===== config.mk =====
export PLATFORM = ihp-sg13g2
export DESIGN_NAME = ad7606_reader
export DESIGN_NICKNAME = d
export VERILOG_FILES = /design/src/rtl/ad7606_pkg.sv /design/src/rtl/ad7606_reader_sync2.sv /design/src/rtl/ad7606_reader.sv
export SDC_FILE = /design/constraint.sdc
export NUM_CORES = 1
export LEC_CHECK = 0
export ABC_AREA = 1
export BUFFER_PORTS_ARGS = -buffer_cell sg13g2_buf_1
export CORE_ASPECT_RATIO = 0.8
export CORE_MARGIN = 24
export CORE_UTILIZATION = 57
export CTS_BUF_LIST = sg13g2_buf_8
export DETAILED_ROUTE_END_ITERATION = 10
export GPL_ROUTABILITY_DRIVEN = 0
export PLACE_DENSITY = 0.83
export SYNTH_ARGS = -nofsm -noshare
export SYNTH_HDL_FRONTEND = slang
export SYNTH_SLANG_ARGS = --single-unit

===== constraint.sdc =====
create_clock -name clk_i -period 2.26 [get_ports clk_i]
set_input_delay 0.113 -clock clk_i [delete_from_list [all_inputs] [get_ports clk_i]]
set_output_delay 0.113 -clock clk_i [all_outputs]
set_load 0.05 [all_outputs]

===== src/rtl/ad7606_pkg.sv =====
// Shared types and constants for the AD7606 parallel-bus reader.
package ad7606_pkg;

   localparam int AD7606_DB_W   = 16;
   localparam int AD7606_MAX_CH = 8;

   localparam int ERR_BUSY_TO  = 0;
   localparam int ERR_FRSTDATA = 1;

   typedef enum logic [2:0] {
      ST_IDLE,
      ST_CONV_LO,
      ST_WAIT_BUSY_HI,
      ST_WAIT_BUSY_LO,
      ST_RD_LO,
      ST_RD_HI,
      ST_FINISH
   } state_t;

endpackage


===== src/rtl/ad7606_reader_sync2.sv =====
// Two-flop synchroniser for the ADC's asynchronous status pins.
module sync2 (
   input  logic clk_i,
   input  logic reset_i,
   input  logic d,
   output logic q
);

   logic meta_reg;

   always_ff @(posedge clk_i or posedge reset_i) begin
      if (reset_i) begin
         meta_reg <= 1'b0;
         q        <= 1'b0;
      end else begin
         meta_reg <= d;
         q        <= meta_reg;
      end
   end

endmodule


===== src/rtl/ad7606_reader.sv =====
// Host-side AD7606 controller: CONVST pulse, BUSY handshake, CS/RD word readout
// with FRSTDATA alignment check; one shared phase counter times every state.
module ad7606_reader
   import ad7606_pkg::*;
#(
   parameter int NUM_CH        = 8,
   parameter int CONVST_LO_CYC = 4,
   parameter int RD_LO_CYC     = 4,
   parameter int RD_HI_CYC     = 2,
   parameter int BUSY_RISE_TO  = 16,
   parameter int BUSY_FALL_TO  = 1024
) (
   input  logic                   clk_i,
   input  logic                   reset_i,
   input  logic                   start_i,
   input  logic [2:0]             os_cfg_i,
   output logic [2:0]             os_o,
   output logic                   convstw_o,
   output logic                   cs_o,
   output logic                   rd_o,
   input  logic [AD7606_DB_W-1:0] db_i,
   input  logic                   busy_i,
   input  logic                   frstdata_i,
   output logic [AD7606_DB_W-1:0] sample_o,
   output logic [2:0]             ch_o,
   output logic                   valid_o,
   output logic                   done_o,
   output logic                   idle_o,
   output logic [1:0]             err_o
);

   localparam logic [15:0] CONV_LAST = 16'(CONVST_LO_CYC - 1);
   localparam logic [15:0] RDLO_LAST = 16'(RD_LO_CYC - 1);
   localparam logic [15:0] RDHI_LAST = 16'(RD_HI_CYC - 1);
   localparam logic [15:0] RISE_LAST = 16'(BUSY_RISE_TO - 1);
   localparam logic [15:0] FALL_LAST = 16'(BUSY_FALL_TO - 1);
   localparam logic [2:0]  CH_LAST   = 3'(NUM_CH - 1);

   logic busy_s;
   logic frst_s;

   sync2 u_sync_busy (.clk_i(clk_i), .reset_i(reset_i), .d(busy_i),     .q(busy_s));
   sync2 u_sync_frst (.clk_i(clk_i), .reset_i(reset_i), .d(frstdata_i), .q(frst_s));

   state_t                   state_reg,  state_next;
   logic [15:0]              cnt_reg,    cnt_next;
   logic [2:0]               ch_reg,     ch_next;
   logic                     convst_reg, convst_next;
   logic                     cs_reg,     cs_next;
   logic                     rd_reg,     rd_next;
   logic [2:0]               os_reg,     os_next;
   logic [AD7606_DB_W-1:0]   sample_reg, sample_next;
   logic [2:0]               chout_reg,  chout_next;
   logic                     valid_reg,  valid_next;
   logic                     done_reg,   done_next;
   logic [1:0]               err_reg,    err_next;
   logic [15:0]              cnt_inc;

   // Saturating so a stuck timeout can never wrap back into range.
   assign cnt_inc = (cnt_reg == 16'hFFFF) ? cnt_reg : cnt_reg + 16'd1;

   always_ff @(posedge clk_i or posedge reset_i) begin
      if (reset_i) begin
         state_reg  <= ST_IDLE;
         cnt_reg    <= '0;
         ch_reg     <= '0;
         convst_reg <= 1'b1;
         cs_reg     <= 1'b1;
         rd_reg     <= 1'b1;
         os_reg     <= '0;
         sample_reg <= '0;
         chout_reg  <= '0;
         valid_reg  <= 1'b0;
         done_reg   <= 1'b0;
         err_reg    <= '0;
      end else begin
         state_reg  <= state_next;
         cnt_reg    <= cnt_next;
         ch_reg     <= ch_next;
         convst_reg <= convst_next;
         cs_reg     <= cs_next;
         rd_reg     <= rd_next;
         os_reg     <= os_next;
         sample_reg <= sample_next;
         chout_reg  <= chout_next;
         valid_reg  <= valid_next;
         done_reg   <= done_next;
         err_reg    <= err_next;
      end
   end

   always_comb begin
      state_next  = state_reg;
      cnt_next    = cnt_reg;
      ch_next     = ch_reg;
      convst_next = convst_reg;
      cs_next     = cs_reg;
      rd_next     = rd_reg;
      os_next     = os_reg;
      sample_next = sample_reg;
      chout_next  = chout_reg;
      valid_next  = 1'b0;
      done_next   = 1'b0;
      err_next    = err_reg;
      case (state_reg)
         ST_IDLE: begin
            if (start_i) begin
               os_next     = os_cfg_i;
               err_next    = '0;
               convst_next = 1'b0;
               cnt_next    = '0;
               state_next  = ST_CONV_LO;
            end
         end
         ST_CONV_LO: begin
            if (cnt_reg == CONV_LAST) begin
               convst_next = 1'b1;
               cnt_next    = '0;
               state_next  = ST_WAIT_BUSY_HI;
            end else begin
               cnt_next = cnt_inc;
            end
         end
         ST_WAIT_BUSY_HI: begin
            if (busy_s) begin
               cnt_next   = '0;
               state_next = ST_WAIT_BUSY_LO;
            end else if (cnt_reg >= RISE_LAST) begin
               err_next[ERR_BUSY_TO] = 1'b1;
               done_next             = 1'b1;
               state_next            = ST_FINISH;
            end else begin
               cnt_next = cnt_inc;
            end
         end
         ST_WAIT_BUSY_LO: begin
            if (!busy_s) begin
               cs_next    = 1'b0;
               rd_next    = 1'b0;
               ch_next    = '0;
               cnt_next   = '0;
               state_next = ST_RD_LO;
            end else if (cnt_reg >= FALL_LAST) begin
               err_next[ERR_BUSY_TO] = 1'b1;
               done_next             = 1'b1;
               state_next            = ST_FINISH;
            end else begin
               cnt_next = cnt_inc;
            end
         end
         ST_RD_LO: begin
            if (cnt_reg == RDLO_LAST) begin
               sample_next = db_i;
               chout_next  = ch_reg;
               valid_next  = 1'b1;
               // FRSTDATA must be high exactly while channel 0 is on the bus.
               if (frst_s != (ch_reg == 3'd0))
                  err_next[ERR_FRSTDATA] = 1'b1;
               rd_next    = 1'b1;
               cnt_next   = '0;
               state_next = ST_RD_HI;
            end else begin
               cnt_next = cnt_inc;
            end
         end
         ST_RD_HI: begin
            if (cnt_reg == RDHI_LAST) begin
               cnt_next = '0;
               if (ch_reg == CH_LAST) begin
                  cs_next    = 1'b1;
                  done_next  = 1'b1;
                  state_next = ST_FINISH;
               end else begin
                  ch_next    = ch_reg + 3'd1;
                  rd_next    = 1'b0;
                  state_next = ST_RD_LO;
               end
            end else begin
               cnt_next = cnt_inc;
            end
         end
         ST_FINISH: state_next = ST_IDLE;
         default:   state_next = ST_IDLE;
      endcase
   end

   assign os_o      = os_reg;
   assign convstw_o = convst_reg;
   assign cs_o      = cs_reg;
   assign rd_o      = rd_reg;
   assign sample_o  = sample_reg;
   assign ch_o      = chout_reg;
   assign valid_o   = valid_reg;
   assign done_o    = done_reg;
   assign idle_o    = (state_reg == ST_IDLE);
   assign err_o     = err_reg;

endmodule


# After elaboration in Yosys (flattened, before gate mapping)
# Index checks and enable logic that the tools add are counted.
op_classes:
  n_addsub: 2
  n_lt_le_gt_ge: 2
  n_eq_ne: 26
  muxes: 51
  reduce_logical: 19
op_table:
  columns: ["op", "count"]
  rows:
  - ["16-bit two-way mux", 8]
  - ["16-bit case mux with 5 select lines", 1]
  - ["3-bit two-way mux", 11]
  - ["2-bit inequality test (second input constant)", 11]
  - ["1-bit two-way mux", 21]
  - ["3-bit case mux with 6 select lines", 1]
  - ["16-bit by 1-bit adder with 16-bit output (second input constant)", 1]
  - ["16-bit by 1-bit equality test with 1-bit output (second input constant)", 1]
  - ["16-bit equality test (second input constant)", 1]
  - ["16-bit by 2-bit equality test with 1-bit output (second input constant)", 1]
  - ["16-bit by 10-bit >= comparator with 1-bit output (second input constant)", 1]
  - ["16-bit by 4-bit >= comparator with 1-bit output (second input constant)", 1]
  - ["4-bit AND reduction", 4]
  - ["6-bit AND reduction", 2]
  - ["3-bit equality test (second input constant)", 3]
  - ["1-bit case mux with 3 select lines", 3]
  - ["3-bit by 2-bit equality test with 1-bit output (second input constant)", 2]
  - ["3-bit logical NOT", 2]
  - ["3-bit by 2-bit inequality test with 1-bit output (second input constant)", 2]
  - ["3-bit inequality test (second input constant)", 2]
  - ["1-bit case mux with 2 select lines", 3]
  - ["3-bit case mux with 2 select lines", 1]
  - ["2-bit nonzero test", 3]
  - ["3-bit nonzero test", 2]
  - ["10 further kinds", 12]
word_totals:
  ff_bits: 55
  inputBits: 24
  output_inout_bits: 30
  elab_cells: 117

# Depth between registers and ports, before layout
# Gate-level depths: netlist of run 1.
depth:
  depth_word: 5
  mapped_depth: 13
  mapped_depth_nobuf: 13

# Modules after synthesis
# A second synthesis of run 1 with hierarchy kept.
unflattened:
  hier_cells: 306
  hier_area_um2: 4955.1
modules_own_cells:
  columns: ["mod", "n_inst", "cells_each", "area_each_um2", "seq_area_each_um2"]
  rows:
  - ["ad7606_reader", 1, 300, 4744.6, 2498.4]
  - ["sync2", 2, 3, 105.2, 98.0]

# Worst setup path after synthesis of run 1
# Ideal clock, no wire load.
synth_timing:
  path_kind: "register to register"
  startpoint: "reg cnt_reg[0]"
  endpoint: "reg cnt_reg[0]"
  setup_time_ns: 0.117
  arrival_time_ns: 1.486
  required_ns: 2.143
  setup_slack_ns: 0.657
  path_stages_with_launch: 12
  path_buffers: 1
  synth_period_minus_slack_ns: 1.603
  path_cell_list: "dfrbpq_1 -> nand2_2 -> nor3_2 -> nand4_1 -> nor3_2 -> nand4_1 -> nor3_2 -> nand2b_2 -> buf_4 -> nand2_1 -> nand2_1 -> nand2_1"
synth_via:
  elab_chain_cells: 5
  elab_cells_between_ends: 17
  cone_classes: "1 x add/sub; 2 x order compare; 5 x eq/ne; 8 x mux; 1 x reduce/logical"
synth_lines:
  columns: ["element", "line", "source"]
  rows:
  - ["start, declared", "ad7606_reader.sv:46", "logic [15:0] cnt_reg, cnt_next;"]
  - ["start signal, assigned", "ad7606_reader.sv:78", "cnt_reg <= cnt_next;"]
  - ["16-bit by 1-bit adder with 16-bit output or 16-bit equality test (tied branches)", "ad7606_reader.sv:60", "assign cnt_inc = (cnt_reg == 16'hFFFF) ? cnt_reg : cnt_reg + 16'd1;"]
  - ["16-bit two-way mux", "ad7606_reader.sv:60", null]
  - ["16-bit two-way mux, on equally long branches", "ad7606_reader.sv:128, ad7606_reader.sv:143", null]
  - ["16-bit two-way mux, on equally long branches", "ad7606_reader.sv:125, ad7606_reader.sv:137", null]
  - ["16-bit case mux with 5 select lines", "ad7606_reader.sv:105", "case (state_reg)"]
# Several ways; a longest one is shown, not always the timed one. The select of a mux whose other input is x is not followed.
# A chain may end at the register's enable or synchronous reset.

# Worst setup path after layout of run 1
layout_timing:
  startpoint: "reg cnt_reg[0]"
  endpoint: "reg cnt_reg[6]"
# The elaborated chain is that of the path after synthesis.

==> run summary, run 1 <==
status - finished, final reports clean
worst setup path class - reg -> reg
Core Rows - 21
core area - 8270 um^2
Required @ worst endpoint - 2320 ps
hpwl dp - 6980 um
Synth Instances - 310
Setup TNS - 0 ps
remaining antenna violation count - 0
number of max-cap violations - 0
Min-Delay Path Class - in -> reg
Netlist cell types - 24
max-fanout violation count - 0
Yosys reg bits - 55
CTS max path bufs - 2
CP max FO - 8
Nets - 408
I/O pins - 54
TritonCTS Buffers - 9
Clock Latency Late Sink - 180 ps
Max Fclk - 0.500 GHz
initial antenna violation count - 0
number of iterations in the first detailed-routing pass - 4
Primary FF master, synth - dfrbpq_1
pwr dens - 328 nW/um^2
total die area - 20,000 um^2
crit end category - register
Relative slew margins - 85.2%
Worst Skew - 6.80 ps
clk sinks - 55
placed inst area - 5390 um^2
fin. max-slew vios - 0
Mapped Area - 4950 um^2
die height - 131 um
WL final - 8430 um
All-Layer GR Usage - 5.94%
worst slew pin tran - 370 ps
post-route setup slack - 262 ps
n_taps - 0
Core Util, Final - 67.8%
Area contributors post-synth - dfrbpq_1 (54%), nand2_1 (12%), mux2_1 (7.0%), nor2_1 (5.4%), inv_1 (4.2%)
RSZ-0062 raised after global routing - no
Critical Path AT - 2060 ps
peak supply drop - 3.83 mV
Startpoint Class - register
port bufs - 53
H-tree levels - 3
Post-CTS Setup Bufs - 0
final-report hold violation count - 0
hold buffers post-CTS - 0
pin count of the biggest net entering global routing - 9
Reg clk slew, reported paths - 30 ps
Min Clock Period, post-route - 2000 ps
post-synthesis sequential area ratio - 54.4%
diode count - 0
post-DR wirelength/cell - 22.0 um
final setup vio count - 0
# DRC - 0
final instance area - 5610 um^2
fin crit share - 88.4%
area share of the largest cell type after synthesis - 54.4%
pre-CTS setup slack - 290 ps
Synthesis Warnings - 1
vias post-DR - 2,175
number of global-route vias before repair - 2,298
net count after synthesis - 334
Synth Area per Inst - 16.0 um^2
Fill cells - 407
root buf cell - buf_8
wire length of the first global-routing pass - 13,700 um
die span in x - 152 um
Starting Density - 59.9%
drt initial violations - 83
CTS tree - built
leading area contributor after synthesis - dfrbpq_1
vias per cell - 5.68
leakage - 195 nW
Layout area overhead - 13.3%
total congestion overflow - 0
power after layout - 0.00184 W
CTS resizes - 0
share of cells above drive strength 1 - 3.92%
==> power by group <==
| group | switching (W) | total, W | internal, W |
|---|---|---|---|
| combinational | 0.0000162 | 0.0000250 | 0.00000872 |
| sequential | 0.000000814 | 0.00130 | 0.00130 |
| clock | 0.000220 | 0.000514 | 0.000294 |
==> stage by stage <==
stage | cells | hold WS, ps
finish | 383 | 22.7
global route | 383 | 12.6
CTS | 383 | 14.7
detailed placement | 373 | 184
global placement | 373 | 184
floorplan | 310 | 145
==> per-layer routing <==
layer   GRT usage, %  routed length (um)  vias up
Metal1             -                   -     1179
Metal2          13.9                4170      952
Metal3          10.3                4010       44
Metal4             0                 249        0
Metal5             0                   0        -
==> critical path: stages, from the launching register on <==
cell and delay [ps]:
dfrbpq_1 240, nand2_2 110, nor3_2 200, nand4_1 270
nor3_2 160, nand4_1 230, nor3_2 200, nand2b_2 130
buf_1 170, nand2_1 70, nand2_1 60, nand2_1 40
==> synthesized netlist by cell type, types with 3 or more instances <==
library cell and instances:
nand2_1 79, dfrbpq_1 55, inv_1 38, nor2_1 37
mux2_1 19, nand3_1 13, a21oi_1 12, o21ai_1 11
xnor2_1 8, nor3_1 7, nand4_1 5, nand2b_1 4
a21o_1 3, nor3_2 3
==> area by class of cell <==
type                            instances  area (um^2)  area share [%]
Clock buffer                            9          212            3.79
Clock inverter                          1         5.44          0.0971
Inverter                               38          207            3.69
Multi-Input combinational cell        211         1990            35.5
Sequential cell                        55         2690            48.0
Timing Repair Buffer                   69          501            8.93
==> worst paths after layout <==
| path | startpoint | end | slack, ps | depth (start not counted) |
|---|---|---|---|---|
| max | cnt_reg[0] | cnt_reg[6] | 260 | 11 |
| min in group asynchronous | reset_i | cnt_reg[2] | 240 | 2 |
| max in group asynchronous | reset_i | os_o[0] | 1510 | 4 |
| min | busy_i | u_sync_busy.meta_reg | 20 | 1 |
| max reg2reg | cnt_reg[0] | cnt_reg[6] | 260 | 11 |
| min reg2reg | u_sync_busy.meta_reg | u_sync_busy.q | 190 | 0 |
==> kinds of logic after synthesis <==
logic type	after synthesis	share of synthesized area [%]
simple gates	155	25.1
flops	55	54.4
buf+inv	44	5.42
compound gates	27	5.20
mux	19	6.96
xor+xnor	10	2.93
==> placed cells by master (no fill, tap or decap), types with 9 or more instances in the layout <==
| master | netlist | final |
|---|---|---|
| a21oi_1 | 12 | 12 |
| buf_1 | 2 | 69 |
| nand3_1 | 13 | 13 |
| nor2_1 | 37 | 37 |
| buf_8 | 0 | 9 |
| nand2_1 | 79 | 79 |
| mux2_1 | 19 | 19 |
| inv_1 | 38 | 39 |
| o21ai_1 | 11 | 11 |
| dfrbpq_1 | 55 | 55 |
No activity file was read; power rests on OpenSTA's default activity.
==> inputs of run 2 (changes only) <==
CORE_UTILIZATION = 60   (was 57)
PLACE_DENSITY = 0.87   (was 0.83)
clock period = 2.6 ns   (was 2.26 ns; I/O delays follow)
==> run summary, run 2 (same netlist as run 1, synthesis figures left out) <==
commonest non-fill, non-tap cell in the layout - nand2_1
Layout area overhead - 13.3%
remaining antenna violation count - 0
number of max-cap violations - 0
worst hold margin - 33.8 ps
CTS max path bufs - 2
Starting Density - 64.7%
CP peak stage delay - 280 ps
final setup vio count - 0
clk sinks - 55
initial antenna violation count - 0
fin. max-slew vios - 0
Sw Ratio - 12.8%
Min-Delay Path Class - in -> reg
Max Fclk - 0.483 GHz
diode count - 0
Cell Chain, Critical Path - nand2_2 > nor3_2 > nand4_1 > nor3_2 > nand4_1 > nor3_2 > nand2b_2 > buf_1 > nand2_1 > nand2_1 > nand2_1
Clock Latency Late Sink - 180 ps
CTS resizes - 0
worst setup path class - reg -> reg
internal power component - 0.00139 W
pwr dens - 285 nW/um^2
highest-delay cell along the critical path - nand4_1
Sw Pwr - 0.000205 W
final-report hold violation count - 0
Clk pwr share - 27.9%
fin crit share - 79.7%
max-fanout violation count - 0
vias post-DR - 2,210
core area - 7660 um^2
Relative slew margins - 85.6%
pin count of the biggest net entering global routing - 9
Critical Path AT - 2130 ps
Startpoint Class - register
drt initial violations - 85
number of iterations in the first detailed-routing pass - 4
n_taps - 0
RSZ-0062 raised after global routing - no
Required @ worst endpoint - 2660 ps
hpwl dp - 7130 um
port bufs - 53
post-DR wirelength/cell - 23.4 um
CP max FO - 8
H-tree levels - 3
Seq pwr share - 70.7%
share of cells above drive strength 1 - 3.92%
total die area - 19,300 um^2
Comb power frac - 1.3%
crit end category - register
TritonCTS Buffers - 9
total congestion overflow - 0
Fill cells - 337
root buf cell - buf_8
die height - 129 um
I/O pins - 54
wire length of the first global-routing pass - 14,000 um
Seq. cell area - 2690 um^2
most frequent cells in the layout - nand2_1 (79), buf_1 (69), dfrbpq_1 (55)
WL final - 8940 um
CTS tree - built
number of global-route vias before repair - 2,249
worst slew pin tran - 362 ps
All-Layer GR Usage - 6.58%
multi-input combinational cell area - 1990 um^2
Min Clock Period, post-route - 2070 ps
peak supply drop - 3.06 mV
hold buffers post-CTS - 0
Setup TNS - 0 ps
Reg clk slew, reported paths - 30 ps
Core Rows - 20
Post-CTS Setup Bufs - 0
vias per cell - 5.77
# DRC - 0
Nets - 408
Worst Skew - 3.51 ps
leakage - 160 nW
die span in x - 150 um
status - finished, final reports clean
run 2: layer usage:
metal	global-route usage, %	vias up	wire (um)
Metal5	0	-	0
Metal4	0.0731	0	332
Metal3	10.8	65	4030
Metal1	-	1179	-
Metal2	16.1	966	4590
run 2: layout make-up:
type / instances / area share, %
sequential: 55 / 48.0
clock buffer: 9 / 3.79
clock inverter: 1 / 0.0971
inverter: 38 / 3.69
timing repair buffer: 69 / 8.93
multi-input combinational: 211 / 35.5
run 2: final timing paths:
kind / slack [ps] / end / cells after the start / from
min in group asynchronous: 270 / sample_o[13] / 2 / reset_i
worst max-delay path: 530 / cnt_reg[12] / 11 / cnt_reg[0]
worst max register to register: 530 / cnt_reg[12] / 11 / cnt_reg[0]
worst min register to register: 190 / u_sync_frst.q / 0 / u_sync_frst.meta_reg
max in group asynchronous: 1650 / sample_o[0] / 5 / reset_i
worst min-delay path: 30 / u_sync_frst.meta_reg / 1 / frstdata_i
run 2: worst max-delay path, delay by kind of cell, from the launching register on:
family,cells,cell delay (ps)
buf+inv,1,180
flops,1,240
simple gates,10,1540
run 2: power by group through the flow:
stage	Combinational, W	Sequential [W]	Clock (W)
CTS	0.0000219	0.00113	0.000454
global placement	0.0000206	0.00114	0
global route	0.0000243	0.00113	0.000484
finish	0.0000215	0.00113	0.000446
floorplan	0.00000866	0.00114	0
detailed placement	0.0000216	0.00114	0
run 2: per-stage QoR:
step | area [um^2] | std cells | setup WS (ps) | power, W | utilization, %
CTS | 5610 | 383 | 580 | 0.00160 | 73.2
finish | 5610 | 383 | 529 | 0.00160 | 73.2
floorplan | 4950 | 310 | 997 | 0.00115 | -
global placement | 5390 | 373 | 756 | 0.00116 | 70.4
global route | 5610 | 383 | 306 | 0.00164 | 73.2
detailed placement | 5390 | 373 | 586 | 0.00116 | 70.4
==> inputs of run 3 (changes only) <==
CORE_UTILIZATION = 57   (was 60)
PLACE_DENSITY = 0.83   (was 0.87)
clock period = 2 ns   (was 2.6 ns; I/O delays follow)
==> run summary, run 3 (same netlist as run 1, synthesis figures left out) <==
# DRC - 0
commonest non-fill, non-tap cell in the layout - nand2_1
total congestion overflow - 0
pin count of the biggest net entering global routing - 9
reg-to-reg endpoint - cnt_reg[9]
wire length of the first global-routing pass - 13,400 um
core area - 8270 um^2
non-filler cells in the finished layout - 389
final setup vio count - 0
power after layout - 0.00208 W
TritonCTS Buffers - 9
clk sinks - 55
vias post-DR - 2,189
CP peak stage delay - 240 ps
routed wl Metal4 - 157 um
port bufs - 53
remaining antenna violation count - 0
post-DR wirelength/cell - 21.4 um
Core Rows - 21
root buf cell - buf_8
diode count - 0
CTS resizes - 0
max-fanout violation count - 0
reg2reg start - cnt_reg[0]
Max Fclk - 0.543 GHz
pwr dens - 366 nW/um^2
Top cell by count, worst path - nand2_1
vias per cell - 5.63
placed inst area - 5400 um^2
Post-Place Cells - 373
I/O pins - 54
WHS Path Cells - 2
fin. max-slew vios - 0
Reg2Reg Depth - 12
routed length on Metal3 - 4000 um
die span in x - 152 um
total die area - 20,000 um^2
n_taps - 0
leakage - 187 nW
worst setup path class - reg -> reg
fin crit share - 92.1%
Metal2 WL - 4170 um
Min-Delay Path Class - in -> reg
Cell Chain, Critical Path - nand2_2 > nor3_2 > nand3_1 > nor3_1 > nand3_1 > nand2_1 > nand2_1 > nand3_1 > nor2_1 > buf_1 > nand2_1 > nand2_1
Clock Latency Late Sink - 170 ps
number of global-route vias before repair - 2,288
drt initial violations - 103
Setup TNS - 0 ps
Critical Path AT - 1900 ps
die height - 131 um
Nets - 414
CP max FO - 8
CTS tree - built
Startpoint Class - register
Worst Skew - 2.95 ps
worst slew pin tran - 352 ps
status - finished, final reports clean
Buf+Inv Stages, Crit Path - 1
crit end category - register
most frequent cells in the layout - nand2_1 (79), buf_1 (70), dfrbpq_1 (55)
CTS max path bufs - 2
Reg clk slew, reported paths - 30 ps
delay-heaviest family, CP - simple AND/OR/NAND/NOR gates
WHS Endpoint - sample_o[6]
Required @ worst endpoint - 2060 ps
All-Layer GR Usage - 5.85%
final instance area - 5680 um^2
Relative slew margins - 86.0%
peak supply drop - 2.67 mV
Starting Density - 59.9%
hpwl dp - 6730 um
Min Clock Period, post-route - 1840 ps
initial antenna violation count - 0
WL final - 8340 um
H-tree levels - 3
flop-to-flop setup slack - 160 ps
share of cells above drive strength 1 - 4.63%
Layout area overhead - 14.6%
number of max-cap violations - 0
final-report hold violation count - 0
highest-delay cell along the critical path - dfrbpq_1
hold_sp - db_i[6]
number of iterations in the first detailed-routing pass - 4
==> run 3: cell types whose count changed in the layout (fill, tap and decap cells not counted) <==
cell	previous run	this run
dlygate4sd3_1	0	2
buf_1	69	70
buf_2	0	3
==> run 3: power breakdown <==
part | total, W | internal (W) | switching [W]
clock network | 0.000578 | 0.000332 | 0.000245
logic | 0.0000303 | 0.0000119 | 0.0000183
registers | 0.00147 | 0.00147 | 0.000000953
==> run 3: repair_timing <==
action	4_1_cts	5_1_grt
setup endpoints to repair	0	15
endpoints found under the hold margin	1	1
hold buffers	1	1
setup buffers	0	4
==> run 3: through the flow <==
| stage | hold WS (ps) | setup slack (ps) | utilization [%] |
|---|---|---|---|
| after global routing | 102 | -21.0 | 68.6 |
| after global placement | 185 | 209 | 65.3 |
| after CTS | 7.48 | 88.3 | 68.1 |
| after floorplan | 132 | 397 | - |
| final | 113 | 158 | 68.6 |
| after detailed placement | 186 | 105 | 65.3 |
==> run 3: cell type report <==
class,instances,area [um^2]
inverters,38,207
flip-flops and latches,55,2690
clock buffers,9,212
clock inverters,1,5.44
repair buffers,75,568
multi-input cells,211,1990
fillers,419,2590
==> run 3: metal layers <==
layer   track usage [%]  vias up  share of wire (%)
Metal5                0        -              0.084
Metal4                0        3                1.9
Metal3             10.2       37                 48
Metal2             13.6      958                 50
Metal1                -     1191                  -
==> run 3: worst max path at each step <==
stage / end / slack (ps) / startpoint / cells after the start
after floorplan: cnt_reg[0] / 400 / cnt_reg[0] / 11
after global placement: cnt_reg[4] / 210 / cnt_reg[0] / 12
after detailed placement: cnt_reg[5] / 100 / cnt_reg[0] / 11
after CTS: cnt_reg[5] / 90 / cnt_reg[0] / 11
after global routing: cnt_reg[5] / -20 / cnt_reg[0] / 11
final: cnt_reg[9] / 160 / cnt_reg[0] / 12
